Note: the PDK is modified. The flow below ran on IHP SG13G2 with a modified .lib file, in which the cells' delays, pin capacitances and power were randomly rescaled. The results are therefore not those of the original IHP SG13G2. The other PDK files (.lef, .gds, wire RC) are unchanged.

File: src/rtl/fpu_divider.sv
// Multi-cycle IEEE-754 single-precision divider: quotient = dividend / divisor.
// Optional FPU_STATUS_EN adds done/special status outputs.
module fpu_divider #(
  parameter int ITER = 27
) (
  input  logic        clk,
  input  logic        rst,
  input  logic [31:0] dividend,
  input  logic [31:0] divisor,
  output logic [31:0] quotient
`ifdef FPU_STATUS_EN
  ,
  output logic        done,
  output logic [3:0]  special
`endif
);
  localparam int MW = ITER + 1;  // quotient bits plus sticky
  localparam int CW = $clog2(ITER);

  typedef enum logic [2:0] {LOAD, CLASSIFY, NORM, DIV, ROUND, DONE} state_t;

  state_t             r_state;
  logic [31:0]        r_a, r_b, r_quot;
  logic               r_s;
  logic [23:0]        r_ma, r_mb, r_div;
  logic signed [9:0]  r_ea, r_eb, r_e;
  logic [24:0]        r_rem;
  logic [ITER-1:0]    r_q;
  logic [CW-1:0]      r_cnt;

  function automatic logic [4:0] lzc24(input logic [23:0] m);
    lzc24 = 5'd24;
    for (int i = 0; i < 24; i++)
      if (m[i]) lzc24 = 5'(23 - i);
  endfunction

  // Classification of the latched operands
  logic [7:0]  w_xa, w_xb;
  logic [22:0] w_fa, w_fb;
  logic        w_s, w_za, w_zb, w_ia, w_ib, w_nana, w_nanb;
  logic [3:0]  w_spc;
  logic [31:0] w_sres;
  always_comb begin
    w_xa   = r_a[30:23];
    w_xb   = r_b[30:23];
    w_fa   = r_a[22:0];
    w_fb   = r_b[22:0];
    w_s    = r_a[31] ^ r_b[31];
    w_za   = (w_xa == 8'h00) && (w_fa == 23'h0);
    w_zb   = (w_xb == 8'h00) && (w_fb == 23'h0);
    w_ia   = (w_xa == 8'hFF) && (w_fa == 23'h0);
    w_ib   = (w_xb == 8'hFF) && (w_fb == 23'h0);
    w_nana = (w_xa == 8'hFF) && (w_fa != 23'h0);
    w_nanb = (w_xb == 8'hFF) && (w_fb != 23'h0);
    w_spc  = 4'd0;
    w_sres = 32'h0;
    if (w_nana || w_nanb) begin
      w_spc = 4'd5; w_sres = 32'h7FC00000;
    end else if (w_za && w_zb) begin
      w_spc = 4'd3; w_sres = 32'h7FC00000;
    end else if (w_ia && w_ib) begin
      w_spc = 4'd4; w_sres = 32'h7FC00000;
    end else if (w_ia && w_zb) begin
      w_spc = 4'd6; w_sres = {w_s, 8'hFF, 23'h0};
    end else if (w_ia) begin
      w_spc = 4'd7; w_sres = {w_s, 8'hFF, 23'h0};
    end else if (w_zb) begin
      w_spc = 4'd2; w_sres = {w_s, 8'hFF, 23'h0};
    end else if (w_ib) begin
      w_spc = 4'd1; w_sres = {w_s, 31'h0};
    end else if (w_za) begin
      w_spc = 4'd8; w_sres = {w_s, 31'h0};
    end
  end

  // Leading-one normalize; pre-shift keeps the first quotient bit at 1
  logic [4:0]        w_lza, w_lzb;
  logic [23:0]       w_na, w_nb;
  logic signed [9:0] w_ean, w_ebn, w_e0;
  logic              w_pre;
  always_comb begin
    w_lza = lzc24(r_ma);
    w_lzb = lzc24(r_mb);
    w_na  = r_ma << w_lza;
    w_nb  = r_mb << w_lzb;
    w_ean = r_ea - $signed({5'b0, w_lza});
    w_ebn = r_eb - $signed({5'b0, w_lzb});
    w_pre = w_na < w_nb;
    w_e0  = w_ean - w_ebn + 10'sd127 - $signed({9'b0, w_pre});
  end

  logic        w_ge;
  logic [24:0] w_diff, w_rnext;
  always_comb begin
    w_ge    = r_rem >= {1'b0, r_div};
    w_diff  = r_rem - {1'b0, r_div};
    w_rnext = (w_ge ? w_diff : r_rem) << 1;
  end

  // Rounding with gradual underflow
  logic [MW-1:0]     w_m, w_mask, w_shm;
  logic [9:0]        w_sh;
  logic              w_sub, w_lost, w_g, w_st, w_up, w_ovf, w_unf;
  logic [24:0]       w_sum;
  logic signed [9:0] w_en;
  logic [31:0]       w_res;
  always_comb begin
    w_m    = {r_q, |r_rem};
    w_sub  = r_e <= 10'sd0;
    w_sh   = 10'd1 - r_e;
    w_mask = (MW'(1) << w_sh) - MW'(1);
    w_shm  = w_m;
    w_lost = 1'b0;
    if (w_sub) begin
      w_shm  = w_m >> w_sh;
      w_lost = |(w_m & w_mask);
    end
    w_g   = w_shm[MW-25];
    w_st  = (|w_shm[MW-26:0]) | w_lost;
    w_up  = w_g & (w_st | w_shm[MW-24]);
    w_sum = {1'b0, w_shm[MW-1:MW-24]} + {24'b0, w_up};
    w_en  = r_e + $signed({9'b0, w_sum[24]});
    w_ovf = !w_sub && (w_en >= 10'sd255);
    w_unf = w_sub && ((w_sh > 10'd25) || (w_sum == 25'd0));
    if (w_ovf)      w_res = {r_s, 8'hFF, 23'h0};
    else if (w_unf) w_res = {r_s, 31'h0};
    else if (w_sub) w_res = {r_s, 7'h0, w_sum[23:0]};
    else            w_res = {r_s, w_en[7:0], w_sum[22:0]};
  end

  always_ff @(posedge clk or negedge rst) begin
    if (!rst) begin
      r_state <= LOAD;
      r_a     <= '0;
      r_b     <= '0;
      r_quot  <= '0;
      r_s     <= 1'b0;
      r_ma    <= '0;
      r_mb    <= '0;
      r_div   <= '0;
      r_ea    <= '0;
      r_eb    <= '0;
      r_e     <= '0;
      r_rem   <= '0;
      r_q     <= '0;
      r_cnt   <= '0;
    end else begin
      case (r_state)
        LOAD: begin
          r_a     <= dividend;
          r_b     <= divisor;
          r_state <= CLASSIFY;
        end
        CLASSIFY: begin
          r_s <= w_s;
          if (w_spc != 4'd0) begin
            r_quot  <= w_sres;
            r_state <= DONE;
          end else begin
            r_ma    <= {w_xa != 8'h00, w_fa};
            r_mb    <= {w_xb != 8'h00, w_fb};
            r_ea    <= (w_xa == 8'h00) ? 10'sd1 : $signed({2'b0, w_xa});
            r_eb    <= (w_xb == 8'h00) ? 10'sd1 : $signed({2'b0, w_xb});
            r_state <= NORM;
          end
        end
        NORM: begin
          r_rem   <= w_pre ? {w_na, 1'b0} : {1'b0, w_na};
          r_div   <= w_nb;
          r_e     <= w_e0;
          r_q     <= '0;
          r_cnt   <= '0;
          r_state <= DIV;
        end
        DIV: begin
          r_rem <= w_rnext;
          r_q   <= {r_q[ITER-2:0], w_ge};
          r_cnt <= r_cnt + 1'b1;
          if (r_cnt == CW'(ITER - 1)) r_state <= ROUND;
        end
        ROUND: begin
          r_quot  <= w_res;
          r_state <= DONE;
        end
        default: r_state <= DONE;
      endcase
    end
  end

  assign quotient = r_quot;

`ifdef FPU_STATUS_EN
  logic       r_done;
  logic [3:0] r_code;
  always_ff @(posedge clk or negedge rst) begin
    if (!rst) begin
      r_done <= 1'b0;
      r_code <= 4'd0;
    end else if (r_state == CLASSIFY && w_spc != 4'd0) begin
      r_done <= 1'b1;
      r_code <= w_spc;
    end else if (r_state == ROUND) begin
      r_done <= 1'b1;
      r_code <= w_ovf ? 4'd9 : (w_unf ? 4'd10 : 4'd0);
    end
  end
  assign done    = r_done;
  assign special = r_code;
`endif
endmodule

File: config.mk
export PLATFORM = ihp-sg13g2
export DESIGN_NAME = fpu_divider
export DESIGN_NICKNAME = d
export VERILOG_FILES = /design/src/rtl/fpu_divider.sv
export SDC_FILE = /design/constraint.sdc
export NUM_CORES = 1
export LEC_CHECK = 0
export BUFFER_PORTS_ARGS = -buffer_cell sg13g2_buf_2
export CAP_MARGIN = 20
export CORE_AREA = 20 20 299 302
export CTS_CLUSTER_DIAMETER = 100
export DETAILED_ROUTE_END_ITERATION = 8
export DIE_AREA = 0 0 319 322
export LIB_FILES = /design/modified/sg13g2_stdcell_typ_1p20V_25C.lib
export MAX_ROUTING_LAYER = Metal4
export PLACE_DENSITY = 0.66
export SLEW_MARGIN = 40
export SYNTH_ARGS = -nofsm -noshare
export SYNTH_HDL_FRONTEND = slang
export SYNTH_SLANG_ARGS = --single-unit
File: constraint.sdc
create_clock -name clk -period 5.7 [get_ports clk]
set_input_delay 0.57 -clock clk [delete_from_list [all_inputs] [get_ports clk]]
set_output_delay 0.57 -clock clk [all_outputs]
set_load 0.1 [all_outputs]
File: ihp-sg13g2_excerpts/config.mk
# From ihp-sg13g2/config.mk (excerpt)
# The design's config.mk overrides what is set with ?=.
export DONT_USE_CELLS += \
sg13g2_lgcp_1 \
sg13g2_sighold \
sg13g2_slgcp_1 \
sg13g2_dfrbp_2
export IO_PLACER_V ?= Metal2
export IO_PLACER_H ?= Metal3
export MIN_ROUTING_LAYER    ?= Metal2
export MAX_ROUTING_LAYER    ?= Metal5
File: ihp-sg13g2_excerpts/tech.lef
# From ihp-sg13g2/lef/sg13g2_tech.lef (excerpt)
LAYER Metal2
  TYPE ROUTING ;
  DIRECTION VERTICAL ;
  PITCH 0.48 ;
  WIDTH 0.20 ;
END Metal2
LAYER Metal3
  TYPE ROUTING ;
  DIRECTION HORIZONTAL ;
  PITCH 0.42 ;
  WIDTH 0.20 ;
END Metal3
LAYER Metal4
  TYPE ROUTING ;
  DIRECTION VERTICAL ;
  PITCH 0.48 ;
  WIDTH 0.20 ;
END Metal4
LAYER Metal5
  TYPE ROUTING ;
  DIRECTION HORIZONTAL ;
  PITCH 0.42 ;
  WIDTH 0.20 ;
END Metal5
# From ihp-sg13g2/lef/sg13g2_stdcell.lef (excerpt)
SITE CoreSite
  CLASS CORE ;
  SIZE 0.48 BY 3.78 ;
END CoreSite
File: ihp-sg13g2_excerpts/setRC.tcl
# From ihp-sg13g2/setRC.tcl (excerpt)
# kohm/um and pF/um, for estimates until the routed wires are extracted.
set_layer_rc -layer Metal2 -resistance 2.53519E-03 -capacitance 1.69121E-04
set_layer_rc -layer Metal3 -resistance 1.54329E-03 -capacitance 1.82832E-04
set_layer_rc -layer Metal4 -resistance 6.31424E-04 -capacitance 1.66454E-04
set_layer_rc -layer Metal5 -resistance 6.84051E-04 -capacitance 8.57431E-05
set_wire_rc -signal -resistance 2.07259E-03 -capacitance 1.73072E-04
set_wire_rc -clock -resistance 2.48603E-03 -capacitance 1.44812E-04
File: ihp-sg13g2_excerpts/modified/cells.lib
/* Modified .lib (not the original IHP SG13G2 values) */
/* Excerpt of the modified library that the flow read. It holds, for a selection of cell families,
   the type with the most total area after synthesis (run 1). It also covers part of the worst setup
   path after synthesis (run 1). Some of that path's arcs have their delay table, with only the
   index points near the path's slews and loads. The other tables are samples, cut to their first
   index points. Other cells, attributes and tables are omitted. */
/* /design/modified/sg13g2_stdcell_typ_1p20V_25C.lib (modified) */
library (sg13g2_stdcell_typ_1p20V_25C) {
  delay_model : table_lookup;
  capacitive_load_unit (1,pf);
  leakage_power_unit : "1pW";
  time_unit : "1ns";
  voltage_unit : "1V";
  input_threshold_pct_fall : 50;
  input_threshold_pct_rise : 50;
  nom_voltage : 1.2;
  output_threshold_pct_fall : 50;
  output_threshold_pct_rise : 50;
  slew_lower_threshold_pct_fall : 20;
  slew_lower_threshold_pct_rise : 20;
  slew_upper_threshold_pct_fall : 80;
  slew_upper_threshold_pct_rise : 80;
  power_lut_template (POWER_7x7ds1) {
    variable_1 : input_transition_time;
    variable_2 : total_output_net_capacitance;
  }
  lu_table_template (TIMING_DELAY_7x7ds1) {
    variable_1 : input_net_transition;
    variable_2 : total_output_net_capacitance;
  }
  power_lut_template (passive_POWER_7x1ds1) {
    variable_1 : input_transition_time;
  }
  cell (sg13g2_a21oi_1) {
    area : 9.072;
    cell_leakage_power : 113.332;
    pin (Y) {
      direction : "output";
      function : "!((A1*A2)+B1)";
      max_capacitance : 0.3;
    }
    pin (A1) {
      direction : "input";
      capacitance : 0.00277281;
    }
    pin (A2) {
      direction : "input";
      capacitance : 0.00280553;
    }
    pin (B1) {
      direction : "input";
      capacitance : 0.00264803;
    }
  }
  cell (sg13g2_a21oi_2) {
    area : 14.5152;
    pin (Y) {
      direction : "output";
      function : "!((A1*A2)+B1)";
      max_capacitance : 0.6;
      timing () {
        related_pin : "A1";
        timing_sense : negative_unate;
        timing_type : combinational;
        cell_rise (TIMING_DELAY_7x7ds1) {
          index_1 ("0.0186, 0.0966");
          index_2 ("0.001, 0.0468");
          values ( \
            "0.0546422, 0.228506", \
            "0.0861413, 0.269943" \
          );
        }
      }
    }
    pin (A1) {
      direction : "input";
      capacitance : 0.005348;
    }
    pin (A2) {
      direction : "input";
      capacitance : 0.00559386;
    }
    pin (B1) {
      direction : "input";
      capacitance : 0.0051889;
    }
  }
  cell (sg13g2_and2_1) {
    area : 9.072;
    cell_leakage_power : 192.654;
    pin (X) {
      direction : "output";
      function : "(A*B)";
      max_capacitance : 0.3;
    }
    pin (A) {
      direction : "input";
      capacitance : 0.0019832;
    }
    pin (B) {
      direction : "input";
      capacitance : 0.00197817;
    }
  }
  cell (sg13g2_and3_1) {
    area : 12.7008;
    pin (X) {
      direction : "output";
      function : "(A*B*C)";
      max_capacitance : 0.3;
      timing () {
        related_pin : "A";
        timing_sense : positive_unate;
        timing_type : combinational;
        cell_rise (TIMING_DELAY_7x7ds1) {
          index_1 ("0.0966, 0.174");
          index_2 ("0.001, 0.0234, 0.039");
          values ( \
            "0.132653, 0.215622, 0.263855", \
            "0.157885, 0.242527, 0.290785" \
          );
        }
      }
    }
    pin (A) {
      direction : "input";
      capacitance : 0.00197786;
    }
    pin (B) {
      direction : "input";
      capacitance : 0.00196124;
    }
    pin (C) {
      direction : "input";
      capacitance : 0.00196753;
    }
  }
  cell (sg13g2_buf_1) {
    area : 7.2576;
    cell_leakage_power : 114.73;
    pin (X) {
      direction : "output";
      function : "A";
      max_capacitance : 0.3;
      internal_power () {
        related_pin : "A";
        rise_power (POWER_7x7ds1) {
          index_1 ("0.0186, 0.0966, 0.174");
          index_2 ("0.001, 0.0234");
          values ( \
            "0.00508583, 0.00545073", \
            "0.00484431, 0.00514341", \
            "0.00487813, 0.00509754" \
          );
        }
      }
    }
    pin (A) {
      direction : "input";
      capacitance : 0.00196915;
    }
  }
  cell (sg13g2_buf_4) {
    area : 14.5152;
    pin (X) {
      direction : "output";
      function : "A";
      max_capacitance : 1.2;
      timing () {
        related_pin : "A";
        timing_sense : positive_unate;
        timing_type : combinational;
        cell_fall (TIMING_DELAY_7x7ds1) {
          index_1 ("0.0186, 0.0966");
          index_2 ("0.001, 0.0936, 0.156");
          values ( \
            "0.0480823, 0.0975174, 0.124785", \
            "0.0768807, 0.127092, 0.154481" \
          );
        }
      }
    }
    pin (A) {
      direction : "input";
      capacitance : 0.00322087;
    }
  }
  cell (sg13g2_dfrbpq_1) {
    area : 48.9888;
    cell_leakage_power : 745.353;
    pin (Q) {
      direction : "output";
      function : "IQ";
      max_capacitance : 0.3;
      timing () {
        related_pin : "CLK";
        timing_sense : non_unate;
        timing_type : rising_edge;
        cell_fall (TIMING_DELAY_7x7ds1) {
          index_1 ("0.0186, 0.0966, 0.174");
          index_2 ("0.001, 0.0234, 0.039");
          values ( \
            "0.129599, 0.175659, 0.204734", \
            "0.161191, 0.207357, 0.236547", \
            "0.182429, 0.22857, 0.257728" \
          );
        }
      }
    }
    pin (CLK) {
      direction : "input";
      capacitance : 0.00254811;
      internal_power () {
        rise_power (passive_POWER_7x1ds1) {
          index_1 ("0.0186, 0.0966");
          values ( \
            "0.0107154, 0.0103407" \
          );
        }
      }
    }
    pin (D) {
      direction : "input";
      capacitance : 0.00130605;
    }
    pin (RESET_B) {
      direction : "input";
      capacitance : 0.00467973;
    }
    ff (IQ,IQN) {
      clear : "RESET_B'";
      clocked_on : "CLK";
      next_state : "D";
    }
  }
  cell (sg13g2_inv_1) {
    area : 5.4432;
    cell_leakage_power : 99.5451;
    pin (Y) {
      direction : "output";
      function : "!(A)";
      max_capacitance : 0.3;
      timing () {
        related_pin : "A";
        timing_sense : negative_unate;
        timing_type : combinational;
        cell_rise (TIMING_DELAY_7x7ds1) {
          index_1 ("0.0186, 0.0966");
          index_2 ("0.001, 0.0234");
          values ( \
            "0.0220042, 0.0908397", \
            "0.0426217, 0.136296" \
          );
        }
      }
    }
    pin (A) {
      direction : "input";
      capacitance : 0.00283878;
    }
  }
  cell (sg13g2_mux2_1) {
    area : 18.144;
    cell_leakage_power : 243.876;
    pin (X) {
      direction : "output";
      function : "(!S*A0)+(S*A1)";
      max_capacitance : 0.3;
      timing () {
        related_pin : "A0";
        timing_sense : positive_unate;
        timing_type : combinational;
        cell_rise (TIMING_DELAY_7x7ds1) {
          index_1 ("0.0186, 0.0966, 0.174");
          index_2 ("0.001, 0.0234, 0.039");
          values ( \
            "0.104202, 0.197346, 0.255893", \
            "0.151042, 0.244625, 0.3033", \
            "0.182917, 0.277677, 0.336541" \
          );
        }
      }
      internal_power () {
        related_pin : "S";
        rise_power (POWER_7x7ds1) {
          index_1 ("0.0186, 0.0966, 0.174");
          index_2 ("0.001, 0.0234");
          values ( \
            "0.0087137, 0.00907908", \
            "0.00862601, 0.00897286", \
            "0.00859606, 0.00887494" \
          );
        }
      }
    }
    pin (A0) {
      direction : "input";
      capacitance : 0.00291958;
    }
    pin (A1) {
      direction : "input";
      capacitance : 0.00302884;
    }
    pin (S) {
      direction : "input";
      capacitance : 0.00530283;
    }
  }
  cell (sg13g2_nand2_1) {
    area : 7.2576;
    cell_leakage_power : 94.2449;
    pin (Y) {
      direction : "output";
      function : "!(A*B)";
      max_capacitance : 0.3;
    }
    pin (A) {
      direction : "input";
      capacitance : 0.00216445;
    }
    pin (B) {
      direction : "input";
      capacitance : 0.00223359;
    }
  }
  cell (sg13g2_nand3_1) {
    area : 9.072;
    pin (Y) {
      direction : "output";
      function : "!(A*B*C)";
      max_capacitance : 0.3;
      timing () {
        related_pin : "B";
        timing_sense : negative_unate;
        timing_type : combinational;
        cell_fall (TIMING_DELAY_7x7ds1) {
          index_1 ("0.0966, 0.174, 0.3294");
          index_2 ("0.001, 0.0234");
          values ( \
            "0.0777149, 0.218604", \
            "0.0945082, 0.249519", \
            "0.117151, 0.302356" \
          );
        }
      }
    }
    pin (A) {
      direction : "input";
      capacitance : 0.00215983;
    }
    pin (B) {
      direction : "input";
      capacitance : 0.00225712;
    }
    pin (C) {
      direction : "input";
      capacitance : 0.00223438;
    }
  }
  cell (sg13g2_nor2_1) {
    area : 7.2576;
    cell_leakage_power : 88.7281;
    pin (Y) {
      direction : "output";
      function : "!(A+B)";
      max_capacitance : 0.3;
    }
    pin (A) {
      direction : "input";
      capacitance : 0.00249336;
    }
    pin (B) {
      direction : "input";
      capacitance : 0.00239363;
    }
  }
  cell (sg13g2_nor4_2) {
    area : 21.7728;
    pin (Y) {
      direction : "output";
      function : "!(A+B+C+D)";
      max_capacitance : 0.6;
      timing () {
        related_pin : "B";
        timing_sense : negative_unate;
        timing_type : combinational;
        cell_rise (TIMING_DELAY_7x7ds1) {
          index_1 ("0.0186, 0.0966");
          index_2 ("0.001, 0.0468");
          values ( \
            "0.109594, 0.392645", \
            "0.135725, 0.420145" \
          );
        }
      }
    }
    pin (A) {
      direction : "input";
      capacitance : 0.00472228;
    }
    pin (B) {
      direction : "input";
      capacitance : 0.00468807;
    }
    pin (C) {
      direction : "input";
      capacitance : 0.00465109;
    }
    pin (D) {
      direction : "input";
      capacitance : 0.00453786;
    }
  }
  cell (sg13g2_o21ai_1) {
    area : 9.072;
    cell_leakage_power : 153.234;
    pin (Y) {
      direction : "output";
      function : "!((A1+A2)*B1)";
      max_capacitance : 0.3;
      timing () {
        related_pin : "A1";
        timing_sense : negative_unate;
        timing_type : combinational;
        cell_rise (TIMING_DELAY_7x7ds1) {
          index_1 ("0.0186, 0.0966");
          index_2 ("0.001, 0.0234");
          values ( \
            "0.0655047, 0.219154", \
            "0.0934413, 0.250911" \
          );
        }
      }
    }
    pin (A1) {
      direction : "input";
      capacitance : 0.0030344;
    }
    pin (A2) {
      direction : "input";
      capacitance : 0.00300654;
    }
    pin (B1) {
      direction : "input";
      capacitance : 0.00288867;
    }
  }
  cell (sg13g2_or2_1) {
    area : 9.072;
    cell_leakage_power : 137.874;
    pin (X) {
      direction : "output";
      function : "(A+B)";
      max_capacitance : 0.3;
    }
    pin (A) {
      direction : "input";
      capacitance : 0.00199969;
    }
    pin (B) {
      direction : "input";
      capacitance : 0.00186067;
    }
  }
  cell (sg13g2_or3_1) {
    area : 12.7008;
    pin (X) {
      direction : "output";
      function : "(A+B+C)";
      max_capacitance : 0.3;
      timing () {
        related_pin : "A";
        timing_sense : positive_unate;
        timing_type : combinational;
        cell_fall (TIMING_DELAY_7x7ds1) {
          index_1 ("0.0186, 0.0966");
          index_2 ("0.001, 0.0234");
          values ( \
            "0.182162, 0.284835", \
            "0.219163, 0.322049" \
          );
        }
      }
    }
    pin (A) {
      direction : "input";
      capacitance : 0.00210133;
    }
    pin (B) {
      direction : "input";
      capacitance : 0.00204738;
    }
    pin (C) {
      direction : "input";
      capacitance : 0.00194649;
    }
  }
  cell (sg13g2_xnor2_1) {
    area : 14.5152;
    cell_leakage_power : 190.872;
    pin (Y) {
      direction : "output";
      function : "!(A^B)";
      max_capacitance : 0.3;
      timing () {
        related_pin : "A";
        timing_sense : non_unate;
        timing_type : combinational;
        cell_rise (TIMING_DELAY_7x7ds1) {
          index_1 ("0.0186, 0.0966, 0.174");
          index_2 ("0.001, 0.0234, 0.039");
          values ( \
            "0.0522203, 0.178958, 0.265293", \
            "0.0786603, 0.20984, 0.296524", \
            "0.0950853, 0.236512, 0.323945" \
          );
        }
      }
    }
    pin (A) {
      direction : "input";
      capacitance : 0.00545314;
    }
    pin (B) {
      direction : "input";
      capacitance : 0.00493566;
    }
  }
}
# results with the modified .lib
### Cells and area after synthesis (run 1), for the excerpt's cell types

Instances and area
* dfrbpq_1: count 255, area 12492.1 µm²
* mux2_1: count 185, area 3356.6 µm²
* buf_1: count 360, area 2612.7 µm²
* o21ai_1: count 277, area 2512.9 µm²
* nand2_1: count 259, area 1879.7 µm²
* a21oi_1: count 152, area 1378.9 µm²
* nor2_1: count 186, area 1349.9 µm²
* xnor2_1: count 93, area 1349.9 µm²
* nand3_1: count 129, area 1170.3 µm²
* and2_1: count 77, area 698.5 µm²
* inv_1: count 87, area 473.6 µm²
* or2_1: count 45, area 408.2 µm²
* and3_1: count 31, area 393.7 µm²
* buf_4: count 11, area 159.7 µm²
* or3_1: count 12, area 152.4 µm²
* a21oi_2: count 4, area 58.1 µm²
* nor4_2: count 2, area 43.5 µm²
* types not in the excerpt (21): count 629, area 7907.9 µm²
* total: count 2794, area 38398.9 µm²

### Worst setup path after synthesis (run 1), arc by arc

Ideal clock, no wire load.

* kind: register to register
* launch clock arrival: 0.0000 ns

Arcs
* dfrbpq_1: timing arc CLK -> Q, transitions rise -> fall, input slew 0.0000 ns, fanout 1, load capacitance 0.0146 pF, cell delay 0.1500 ns
* buf_16: timing arc A -> X, transitions fall -> fall, input slew 0.0449 ns, fanout 9, load capacitance 0.0370 pF, cell delay 0.0632 ns
* nor4_2: timing arc B -> Y, transitions fall -> rise, input slew 0.0183 ns, fanout 5, load capacitance 0.0123 pF, cell delay 0.1791 ns
* nand3_1: timing arc B -> Y, transitions rise -> fall, input slew 0.1683 ns, fanout 1, load capacitance 0.0031 pF, cell delay 0.1076 ns
* buf_4: timing arc A -> X, transitions fall -> fall, input slew 0.0674 ns, fanout 7, load capacitance 0.0259 pF, cell delay 0.0795 ns
* a21oi_2: timing arc A1 -> Y, transitions fall -> rise, input slew 0.0277 ns, fanout 4, load capacitance 0.0158 pF, cell delay 0.1150 ns
* a221oi_1: timing arc B2 -> Y, transitions rise -> fall, input slew 0.1184 ns, fanout 2, load capacitance 0.0045 pF, cell delay 0.1310 ns
* or4_1: timing arc B -> X, transitions fall -> fall, input slew 0.0972 ns, fanout 1, load capacitance 0.0027 pF, cell delay 0.2939 ns
* a22oi_1: timing arc B1 -> Y, transitions fall -> rise, input slew 0.0569 ns, fanout 1, load capacitance 0.0053 pF, cell delay 0.1255 ns
* a21oi_2: timing arc B1 -> Y, transitions rise -> fall, input slew 0.1140 ns, fanout 4, load capacitance 0.0097 pF, cell delay 0.0743 ns
* or3_1: timing arc A -> X, transitions fall -> fall, input slew 0.0635 ns, fanout 1, load capacitance 0.0026 pF, cell delay 0.2106 ns
* a221oi_1: timing arc C1 -> Y, transitions fall -> rise, input slew 0.0464 ns, fanout 3, load capacitance 0.0093 pF, cell delay 0.1704 ns
* [11 not listed]
* and3_1: timing arc A -> X, transitions rise -> rise, input slew 0.1044 ns, fanout 1, load capacitance 0.0023 pF, cell delay 0.1401 ns
* buf_2: timing arc A -> X, transitions rise -> rise, input slew 0.0343 ns, fanout 3, load capacitance 0.0098 pF, cell delay 0.0594 ns
* and3_2: timing arc C -> X, transitions rise -> rise, input slew 0.0252 ns, fanout 1, load capacitance 0.0076 pF, cell delay 0.1529 ns
* buf_8: timing arc A -> X, transitions rise -> rise, input slew 0.0474 ns, fanout 5, load capacitance 0.0148 pF, cell delay 0.0580 ns
* and4_1: timing arc D -> X, transitions rise -> rise, input slew 0.0172 ns, fanout 1, load capacitance 0.0076 pF, cell delay 0.1782 ns
* buf_8: timing arc A -> X, transitions rise -> rise, input slew 0.0618 ns, fanout 8, load capacitance 0.0192 pF, cell delay 0.0646 ns
* and4_2: timing arc D -> X, transitions rise -> rise, input slew 0.0193 ns, fanout 2, load capacitance 0.0077 pF, cell delay 0.1993 ns
* a221oi_1: timing arc B1 -> Y, transitions rise -> fall, input slew 0.0559 ns, fanout 2, load capacitance 0.0042 pF, cell delay 0.0958 ns
* or2_1: timing arc B -> X, transitions fall -> fall, input slew 0.0964 ns, fanout 1, load capacitance 0.0031 pF, cell delay 0.1699 ns
* buf_4: timing arc A -> X, transitions fall -> fall, input slew 0.0406 ns, fanout 5, load capacitance 0.0380 pF, cell delay 0.0761 ns
* buf_16: timing arc A -> X, transitions fall -> fall, input slew 0.0338 ns, fanout 10, load capacitance 0.0295 pF, cell delay 0.0581 ns
* o21ai_1: timing arc A1 -> Y, transitions fall -> rise, input slew 0.0170 ns, fanout 1, load capacitance 0.0013 pF, cell delay 0.0670 ns

* arrival: 4.1314 ns
* required time: 5.5936 ns
* slack: 1.4622 ns

# results with the modified .lib
==> impl_metrics.toml, run 1 <==
[placement]
placed_cells = 2705
dp_hpwl_um = 67490
port_buffers = 97
gp_congestion = 0.7100

[drt]
vias = 20177
routed_via_density = 7.316
drc = 0
antenna_left = 0
routed_wl_um = 84050
drt_iter0_drc = 1530
wl_per_cell_um = 30.47
drt_pass1_iterations = 5

[sta]
tns_ns = 0
skew_ns = 0.007148
slew_headroom_pct = 67.08
worst_pin_slew_ns = 0.8256
drv_slew = 0
period_share_pct = 93.07
fanout_violations = 0
hold_viol = 0
timing.fmax_mhz = 188.5
period_minus_slack_ns = 5.305
setup_viol = 0
rsz0062_at_grt = "false"

[logic_synthesis]
yosysWarnings = 1
syn_nets = 2860
ys_types = 38
syn-cell-area_um2 = 38400
avgSynthCellArea_um2 = 13.74
netlist_instances = 2794
ys_seq_elements = 255
ys_seq_area_share_pct = 32.53
synth_flop_cell = "dfrbpq_1"

[grt]
antenna_found_initial = 0
grt_pass1_wl_um = 130000
grt_use_metal2_pct = 25.50
grt-ovfl-total = 0
grt_usage_pct = 14.37
gr-usage-metal3_pct = 16.33
grt_max_degree = 9
grt_pass1_vias = 19455
metal4_usage_pct = 0.7357
grt_busiest_layer = "Metal2"

[critical_path]
worstSetupStartpointType = "flop"
reg2reg_setup_slack_ns = 0.40
crit_arrival_ns = 5.39
reg2reg_depth = 26
cp_max_fo = 8
worstPathRequired_ns = 5.78
crit_path_end_kind = "flop"
crit_type = "flop to flop"

[power]
switchingPower_mw = 4.019
power.density_nw_per_um2 = 263.8
peakVddDrop_mv = 4.478
p_clk_share_pct = 16.2
p_sw_share_pct = 38.20
power.total_mw = 10.52
combPwrFrac_pct = 46.0
p_int_mw = 6.498
leakagePower_nw = 3555
pwr-share-seq_pct = 37.9

[layout]
n_antenna_cell = 0
fin_util_pct = 51.92
final_cell_count_no_fill = 2758
final_cell_mix = "o21ai_1 (277), nand2_1 (259), dfrbpq_1 (255)"
nNetsFinal = 2816
synthToLayoutAreaGrowth_pct = 3.855
layout_commonest_cell = "o21ai_1"
drive_above_1_share_pct = 5.874

[clock_tree]
path_clk_slew_ns = 0.02
cts_tree = "done"
clockBufferDepth = 3
cts_resized = 0
htreeDepth = 3
clock_latency_ns = 0.20
postCtsHoldBufs = 0
cts-root-buf = "buf_16"
cts_buffers = 43
cts.sinks = 255
post_cts.repair.setup_buffers = 0

[floorplan]
die_h_um = 322
taps = 0
row_count = 73
num_io_pins = 98
coreArea_um2 = 76820
die_width_um = 319
die_area_um2 = 102700
initial_core_util_pct = 49.99

[worst_hold_path]
whs_path_depth = 2
holdCritPathClass = "flop to flop"

[run_status]
outcome = "finished clean"

[job]
cap_viol_max_count = 0
-- worst paths after layout --
kind	endpoint	startpoint
max in group asynchronous	r_ma[1]	rst
worst min-delay path	quotient[8]	quotient[8]
worst min register to register	quotient[8]	quotient[8]
worst max register to register	quotient[10]	r_e[2]
min in group asynchronous	quotient[31]	rst
worst max-delay path	quotient[10]	r_e[2]
-- logic make-up (layout without fill, tap and decap cells) --
family                    count (synthesis)  in the layout  share of synthesized area [%]
and+or+nand+nor                        1043           1043                          23.88
buffers and inverters                   525            489                          10.50
xor gates and xnor gates                117            117                          4.423
AOI/OAI and AO/OA                       641            641                          17.14
muxes                                   213            213                          11.52
DFF                                     255            255                          32.53
-- metal layers --
layer / vias to the layer above / wire, µm
Metal5: - / 0
Metal2: 9442 / 40290
Metal4: 0 / 6615
Metal3: 954 / 37140
Metal1: 9781 / -
-- per-stage QoR --
stage / setup WS [ns] / hold WS [ns] / area, µm²
after global routing: 0.009603 / 0.2554 / 39880
after floorplan: 1.462 / 0.2238 / 38400
after global placement: 0.6812 / 0.2321 / 37550
after detailed placement: 0.5084 / 0.2372 / 37550
final: 0.3952 / 0.2402 / 39880
after CTS: 0.4982 / 0.2419 / 39880
-- final cells by class --
| class | count | area, µm² |
|---|---|---|
| clock buffers | 51 | 2313 |
| clock inverters | 2 | 18.14 |
| fillers | 4420 | 36940 |
| inverters | 88 | 480.8 |
| multi-input cells | 2014 | 21880 |
| flip-flops and latches | 255 | 12490 |
| repair buffers | 348 | 2702 |
-- flip-flops by register name, summed over array words and instances (netlist names), 5 cells and up --
| register | count |
|---|---|
| quotient | 32 |
| r_a | 32 |
| r_b | 32 |
| r_cnt | 5 |
| r_div | 24 |
| r_e | 10 |
| r_ea | 8 |
| r_eb | 8 |
| r_ma | 24 |
| r_mb | 24 |
| r_q | 27 |
| r_rem | 25 |
-- Yosys cell counts, types with 11 or more instances --
cell | n | area (µm²)
buf_1 | 360 | 2613
o21ai_1 | 277 | 2513
nand2_1 | 259 | 1880
dfrbpq_1 | 255 | 12490
nor2_1 | 186 | 1350
mux2_1 | 185 | 3357
a21oi_1 | 152 | 1379
nand3_1 | 129 | 1170
xnor2_1 | 93 | 1350
inv_1 | 87 | 473.6
and2_1 | 77 | 698.5
a22oi_1 | 75 | 813.6
a221oi_1 | 71 | 1031
nor3_1 | 71 | 644.1
a21o_1 | 62 | 787.4
buf_2 | 58 | 526.2
nor4_1 | 57 | 620.5
nand2b_1 | 53 | 480.8
nand4_1 | 47 | 511.7
nor2b_1 | 46 | 417.3
or2_1 | 45 | 408.2
and3_1 | 31 | 393.7
mux4_1 | 28 | 1067
xor2_1 | 24 | 348.4
or3_1 | 12 | 152.4
buf_4 | 11 | 159.7
or4_1 | 11 | 159.7
-- worst max-delay path: stages, from the launching register on --
cell and delay (ns):
dfrbpq_1 0.20, nor4_2 0.26, nand3_1 0.24, a21oi_2 0.23
buf_1 0.15, a221oi_1 0.16, or4_1 0.27, a22oi_1 0.14
a21oi_2 0.10, or3_1 0.25, a221oi_1 0.21, and4_1 0.28
nand4_1 0.23, nor4_2 0.17, and2_1 0.17, and3_1 0.18
nand2_2 0.08, nor3_2 0.14, and3_1 0.23, and3_2 0.22
and4_1 0.28, and4_2 0.25, a221oi_1 0.13, or2_1 0.27
buf_1 0.13, buf_1 0.12, o21ai_1 0.10
-- power by group through the flow --
stage	sequential, mW	clock (mW)	combinational (mW)
6_report	3.99	1.70	4.83
5_1_grt	4.08	1.78	5.31
4_1_cts	3.99	1.71	4.76
3_5_place_dp	4.00	0	4.73
3_3_place_gp	3.97	0	4.66
2_1_floorplan	3.71	0	3.97
(Power assumes the default switching activity.)
==> run 2: changes to the inputs <==
==> constraint.sdc (replaced) <==
create_clock -name clk -period 5.9 [get_ports clk]
set_input_delay 0.59 -clock clk [delete_from_list [all_inputs] [get_ports clk]]
set_output_delay 0.59 -clock clk [all_outputs]
set_load 0.1 [all_outputs]
# results with the modified .lib
==> run 2 against run 1 <==
Against the previous run: core utilization is 0.13 points lower; largest cell class unchanged; cell area shrank 0.25%; sequential share of layout area increased by 0.077 points; power fell by 3.9%; non-clock buffer count down 8; critical endpoint is now quotient[4]; sequential cell count stayed put; first-iteration DRC count is 7.8% higher; largest power group unchanged; die area did not move.
==> impl_metrics.toml, run 2 (same netlist as run 1, synthesis figures left out) <==
[run_status]
outcome = "finished clean"

[sta]
rsz0062_at_grt = "false"
fanout_violations = 0
drv_slew = 0
slew_headroom_pct = 73.19
skew_ns = 0.008328
period_share_pct = 92.07
hold_viol = 0
timing.fmax_mhz = 184.1
worst_pin_slew_ns = 0.6722
tns_ns = 0
period_minus_slack_ns = 5.432
setup_viol = 0

[layout]
layout_commonest_cell = "o21ai_1"
final_cell_area_um2 = 39780
n_antenna_cell = 0
fin_util_pct = 51.79
synthToLayoutAreaGrowth_pct = 3.600
final_cell_count_no_fill = 2748
nNetsFinal = 2807
final_cell_mix = "o21ai_1 (277), nand2_1 (259), dfrbpq_1 (255)"
drive_above_1_share_pct = 5.822

[clock_tree]
cts_resized = 0
cts-root-buf = "buf_16"
htreeDepth = 3
post_cts.repair.setup_buffers = 0
postCtsHoldBufs = 0
cts_tree = "done"
clockBufferDepth = 3
cts_buffers = 42
clock_latency_ns = 0.20
cts.sinks = 255
path_clk_slew_ns = 0.02

[drt]
routed_wl_um = 84090
dr_wl_metal3_um = 36720
antenna_left = 0
wl_metal2_um = 40640
drc = 0
vias = 20042
routed_via_density = 7.293
wl_metal4_um = 6735
wl_per_cell_um = 30.60
drt_iter0_drc = 1649
drt_pass1_iterations = 5

[critical_path]
crit_path_end_kind = "flop"
crit_end = "quotient[4]"
cp_max_fo = 8
crit_arrival_ns = 5.52
regToRegStartpoint = "r_e[7]"
crit_type = "flop to flop"
reg2reg_depth = 26
crit_start = "r_e[7]"
rr_endpoint = "quotient[4]"
worstSetupStartpointType = "flop"
reg2reg_setup_slack_ns = 0.47
worstPathRequired_ns = 5.98

[grt]
grt-ovfl-total = 0
grt_pass1_vias = 19578
grt_pass1_wl_um = 130300
grt_usage_pct = 14.40
antenna_found_initial = 0
grt_max_degree = 9

[power]
leakagePower_nw = 3580
peakVddDrop_mv = 18.34
power.density_nw_per_um2 = 254.2
power.total_mw = 10.11

[worst_hold_path]
holdCritPathClass = "flop to flop"

[floorplan]
taps = 0
initial_core_util_pct = 49.99
coreArea_um2 = 76820
row_count = 73
num_io_pins = 98
die_h_um = 322
die_area_um2 = 102700
die_width_um = 319

[placement]
placed_area_um2 = 37490
dp_hpwl_um = 67740
gp_congestion = 0.6869
port_buffers = 97
placed_cells = 2697

[job]
cap_viol_max_count = 0
## run 2: worst min path at each step
stage	start	endpoint	slack [ns]	cells past startpoint
floorplan	r_div[22]	r_div[22]	0.22	2
global placement	quotient[8]	quotient[8]	0.23	2
detailed placement	quotient[10]	quotient[10]	0.23	2
CTS	quotient[10]	quotient[10]	0.24	2
global route	quotient[8]	quotient[8]	0.26	2
finish	quotient[10]	quotient[10]	0.24	2
## run 2: through the flow
stage / hold WS (ns) / setup WS [ns]
6_report: 0.2362 / 0.4678
5_1_grt: 0.2552 / 0.04284
4_1_cts: 0.2390 / 0.5617
3_5_place_dp: 0.2348 / 0.5800
3_3_place_gp: 0.2313 / 0.7186
2_1_floorplan: 0.2238 / 1.662
## run 2: routing by layer
metal	GRT usage, %	part of all wire (%)
Metal2	25.65	48
Metal5	-	0
Metal4	0.7859	8.0
Metal3	16.25	44
## run 2: cell type report
class,instances,area [µm²]
timing repair buffer,340,2644
multi-input combinational,2014,21880
sequential,255,12490
fill,4384,37040
inverter,88,480.8
clock buffer,51,2292
## run 2: worst max-delay path, cell delays in order (launching register included)
cell and delay, ns:
dfrbpq_1 0.18, nor4_1 0.27, nand3_1 0.34, a21oi_2 0.23
buf_1 0.16, a221oi_1 0.17, or4_1 0.30, a22oi_1 0.13
a21oi_2 0.09, or3_1 0.25, a221oi_1 0.22, and4_1 0.28
nand4_1 0.21, nor4_2 0.17, and2_1 0.17, and3_1 0.18
nand2_2 0.08, nor3_2 0.14, and3_1 0.20, and3_2 0.22
and4_1 0.30, and4_2 0.27, a221oi_1 0.12, or2_1 0.31
buf_1 0.12, buf_1 0.11, o21ai_1 0.11
## run 2: power by group
group	internal (mW)	switching [mW]
Clock	1.11	0.506
Sequential	3.29	0.554
Combinational	1.86	2.79
Total	6.26	3.85
==> run 3: changes to the inputs <==
--- a/config.mk
+++ b/config.mk
@@ -5,15 +5,15 @@
 export SDC_FILE = /design/constraint.sdc
 export NUM_CORES = 1
 export LEC_CHECK = 0
-export BUFFER_PORTS_ARGS = -buffer_cell sg13g2_buf_2
 export CAP_MARGIN = 20
 export CORE_AREA = 20 20 299 302
 export CTS_CLUSTER_DIAMETER = 100
 export DETAILED_ROUTE_END_ITERATION = 8
 export DIE_AREA = 0 0 319 322
+export DONT_BUFFER_PORTS = 1
 export LIB_FILES = /design/modified/sg13g2_stdcell_typ_1p20V_25C.lib
 export MAX_ROUTING_LAYER = Metal4
-export PLACE_DENSITY = 0.66
+export PLACE_DENSITY = 0.65
 export SLEW_MARGIN = 40
 export SYNTH_ARGS = -nofsm -noshare
 export SYNTH_HDL_FRONTEND = slang
# results with the modified .lib
==> run 3 against run 2 <==
Against the previous run: sequential cell count is the same; via count shrank 3.2%; worst setup slack lost 0.066 ns.
==> impl_metrics.toml, run 3 (same netlist as run 1, synthesis figures left out) <==
[drt]
routed_wl_um = 82250
drc = 0
routed_via_density = 7.416
dr_wl_metal3_um = 35850
wl_per_cell_um = 31.45
wl_metal2_um = 39810
wl_metal4_um = 6591
antenna_left = 0
drt_pass1_iterations = 5
drt_iter0_drc = 1508
vias = 19392

[clock_tree]
cts_resized = 0
clock_latency_ns = 0.20
htreeDepth = 3
cts_tree = "done"
cts-root-buf = "buf_16"
path_clk_slew_ns = 0.02
post_cts.repair.setup_buffers = 0
clockBufferDepth = 3
cts_buffers = 43
cts.sinks = 255
postCtsHoldBufs = 0

[placement]
gp_congestion = 0.6684
post-place-ws_ns = 0.4848
dp_hpwl_um = 64970
port_buffers = 0
placed_cells = 2562
placed_area_um2 = 36340

[grt]
grt-ovfl-total = 0
grt_pass1_vias = 18860
grt_max_degree = 256
grt_pass1_wl_um = 127000
antenna_found_initial = 0
grt_usage_pct = 14.08

[layout]
final_cell_mix = "o21ai_1 (277), nand2_1 (259), dfrbpq_1 (255)"
drive_above_1_share_pct = 2.524
final_cell_area_um2 = 38690
final_cell_count_no_fill = 2615
layout_commonest_cell = "o21ai_1"
n_antenna_cell = 0
fill_cells = 4407
nNetsFinal = 2673
synthToLayoutAreaGrowth_pct = 0.7513
fin_util_pct = 50.36

[critical_path]
cp_cell_sequence = "nor4_1 > buf_1 > a221oi_1 > nand2_1 > buf_1 > mux2_1 > mux2_1 > nand2_1 > a221oi_1 > a221oi_1 > or4_1 > a221oi_1 > o21ai_1 > and2_1 > mux2_1 > nand4_1 > or2_1 > a21oi_1 > a221oi_1 > a21oi_1 > a21oi_1 > a221oi_1 > xnor2_1 > o21ai_1"
path_common_cell = "a221oi_1"
worstPathRequired_ns = 6.00
critPathMaxStageDelay_ns = 0.42
worstSetupStartpointType = "flop"
regToRegStartpoint = "r_ma[16]"
path_buf_inv = 2
slowest_stage = "a221oi_1"
cp.depth = 24
crit_path_end_kind = "flop"
crit_type = "flop to flop"
rr_endpoint = "r_e[8]"
crit_arrival_ns = 5.59
reg2reg_depth = 24
reg2reg_setup_slack_ns = 0.40
cp_max_fo = 8
cp_top_family = "compound AO/OA/AOI/OAI gates"

[sta]
tns_ns = 0
hold_viol = 0
setup_viol = 0
period_share_pct = 93.19
period_minus_slack_ns = 5.498
skew_ns = 0.01058
worst_slack_ns = 0.4016
worst_pin_slew_ns = 0.5995
timing.fmax_mhz = 181.9
slew_headroom_pct = 76.09
drv_slew = 0
fanout_violations = 0
rsz0062_at_grt = "false"

[floorplan]
die_width_um = 319
die_area_um2 = 102700
taps = 0
row_count = 73
coreArea_um2 = 76820
initial_core_util_pct = 49.99
num_io_pins = 98
die_h_um = 322

[worst_hold_path]
holdPathEnd = "r_div[22]"
holdCritPathClass = "flop to flop"
whs_path_depth = 2
hp-start = "r_div[22]"

[power]
peakVddDrop_mv = 3.955
power.density_nw_per_um2 = 260.4
leakagePower_nw = 3667

[job]
cap_viol_max_count = 0

[run_status]
outcome = "finished clean"
==> run 3: cell type report <==
cell class | instances | area [µm²] | share of cell area (%)
clock inverter | 1 | 10.89 | 0.02814
timing repair buffer | 205 | 1488 | 3.845
inverter | 88 | 480.8 | 1.243
sequential | 255 | 12490 | 32.29
clock buffer | 52 | 2337 | 6.040
multi-input combinational | 2014 | 21880 | 56.56
==> run 3: stage by stage <==
step	hold slack, ns	power (mW)
2_1_floorplan	0.2238	7.424
3_3_place_gp	0.2340	8.236
3_5_place_dp	0.2470	8.339
4_1_cts	0.2514	10.02
5_1_grt	0.2697	10.72
6_report	0.2524	10.08
==> run 3: worst max-delay path by stage <==
stage,from,end,slack [ns]
after floorplan,r_e[1],quotient[3],1.66
after global placement,r_e[7],quotient[11],0.63
after detailed placement,r_e[7],quotient[3],0.48
after CTS,r_e[7],quotient[3],0.46
after global routing,r_e[7],quotient[3],0.03
final,r_ma[16],r_e[8],0.40
==> run 3: tightest hold or removal path, stage by stage (launching register included) <==
cell and delay, ns:
dfrbpq_1 0.14, nand2_1 0.03, o21ai_1 0.04
==> run 3: per-layer routing <==
layer   up-vias  GRT usage (%)  share of wire, %
Metal1     9474              -                 -
Metal2     8973          25.15                48
Metal3      945          15.85                44
Metal4        0         0.7399               8.0
Metal5        -              -                 0
==> run 3: report_power, final <==
| group | switching, mW | total [mW] | internal (mW) |
|---|---|---|---|
| registers | 0.721 | 4.02 | 3.29 |
| clock network | 0.522 | 1.66 | 1.13 |
| logic | 2.58 | 4.40 | 1.82 |
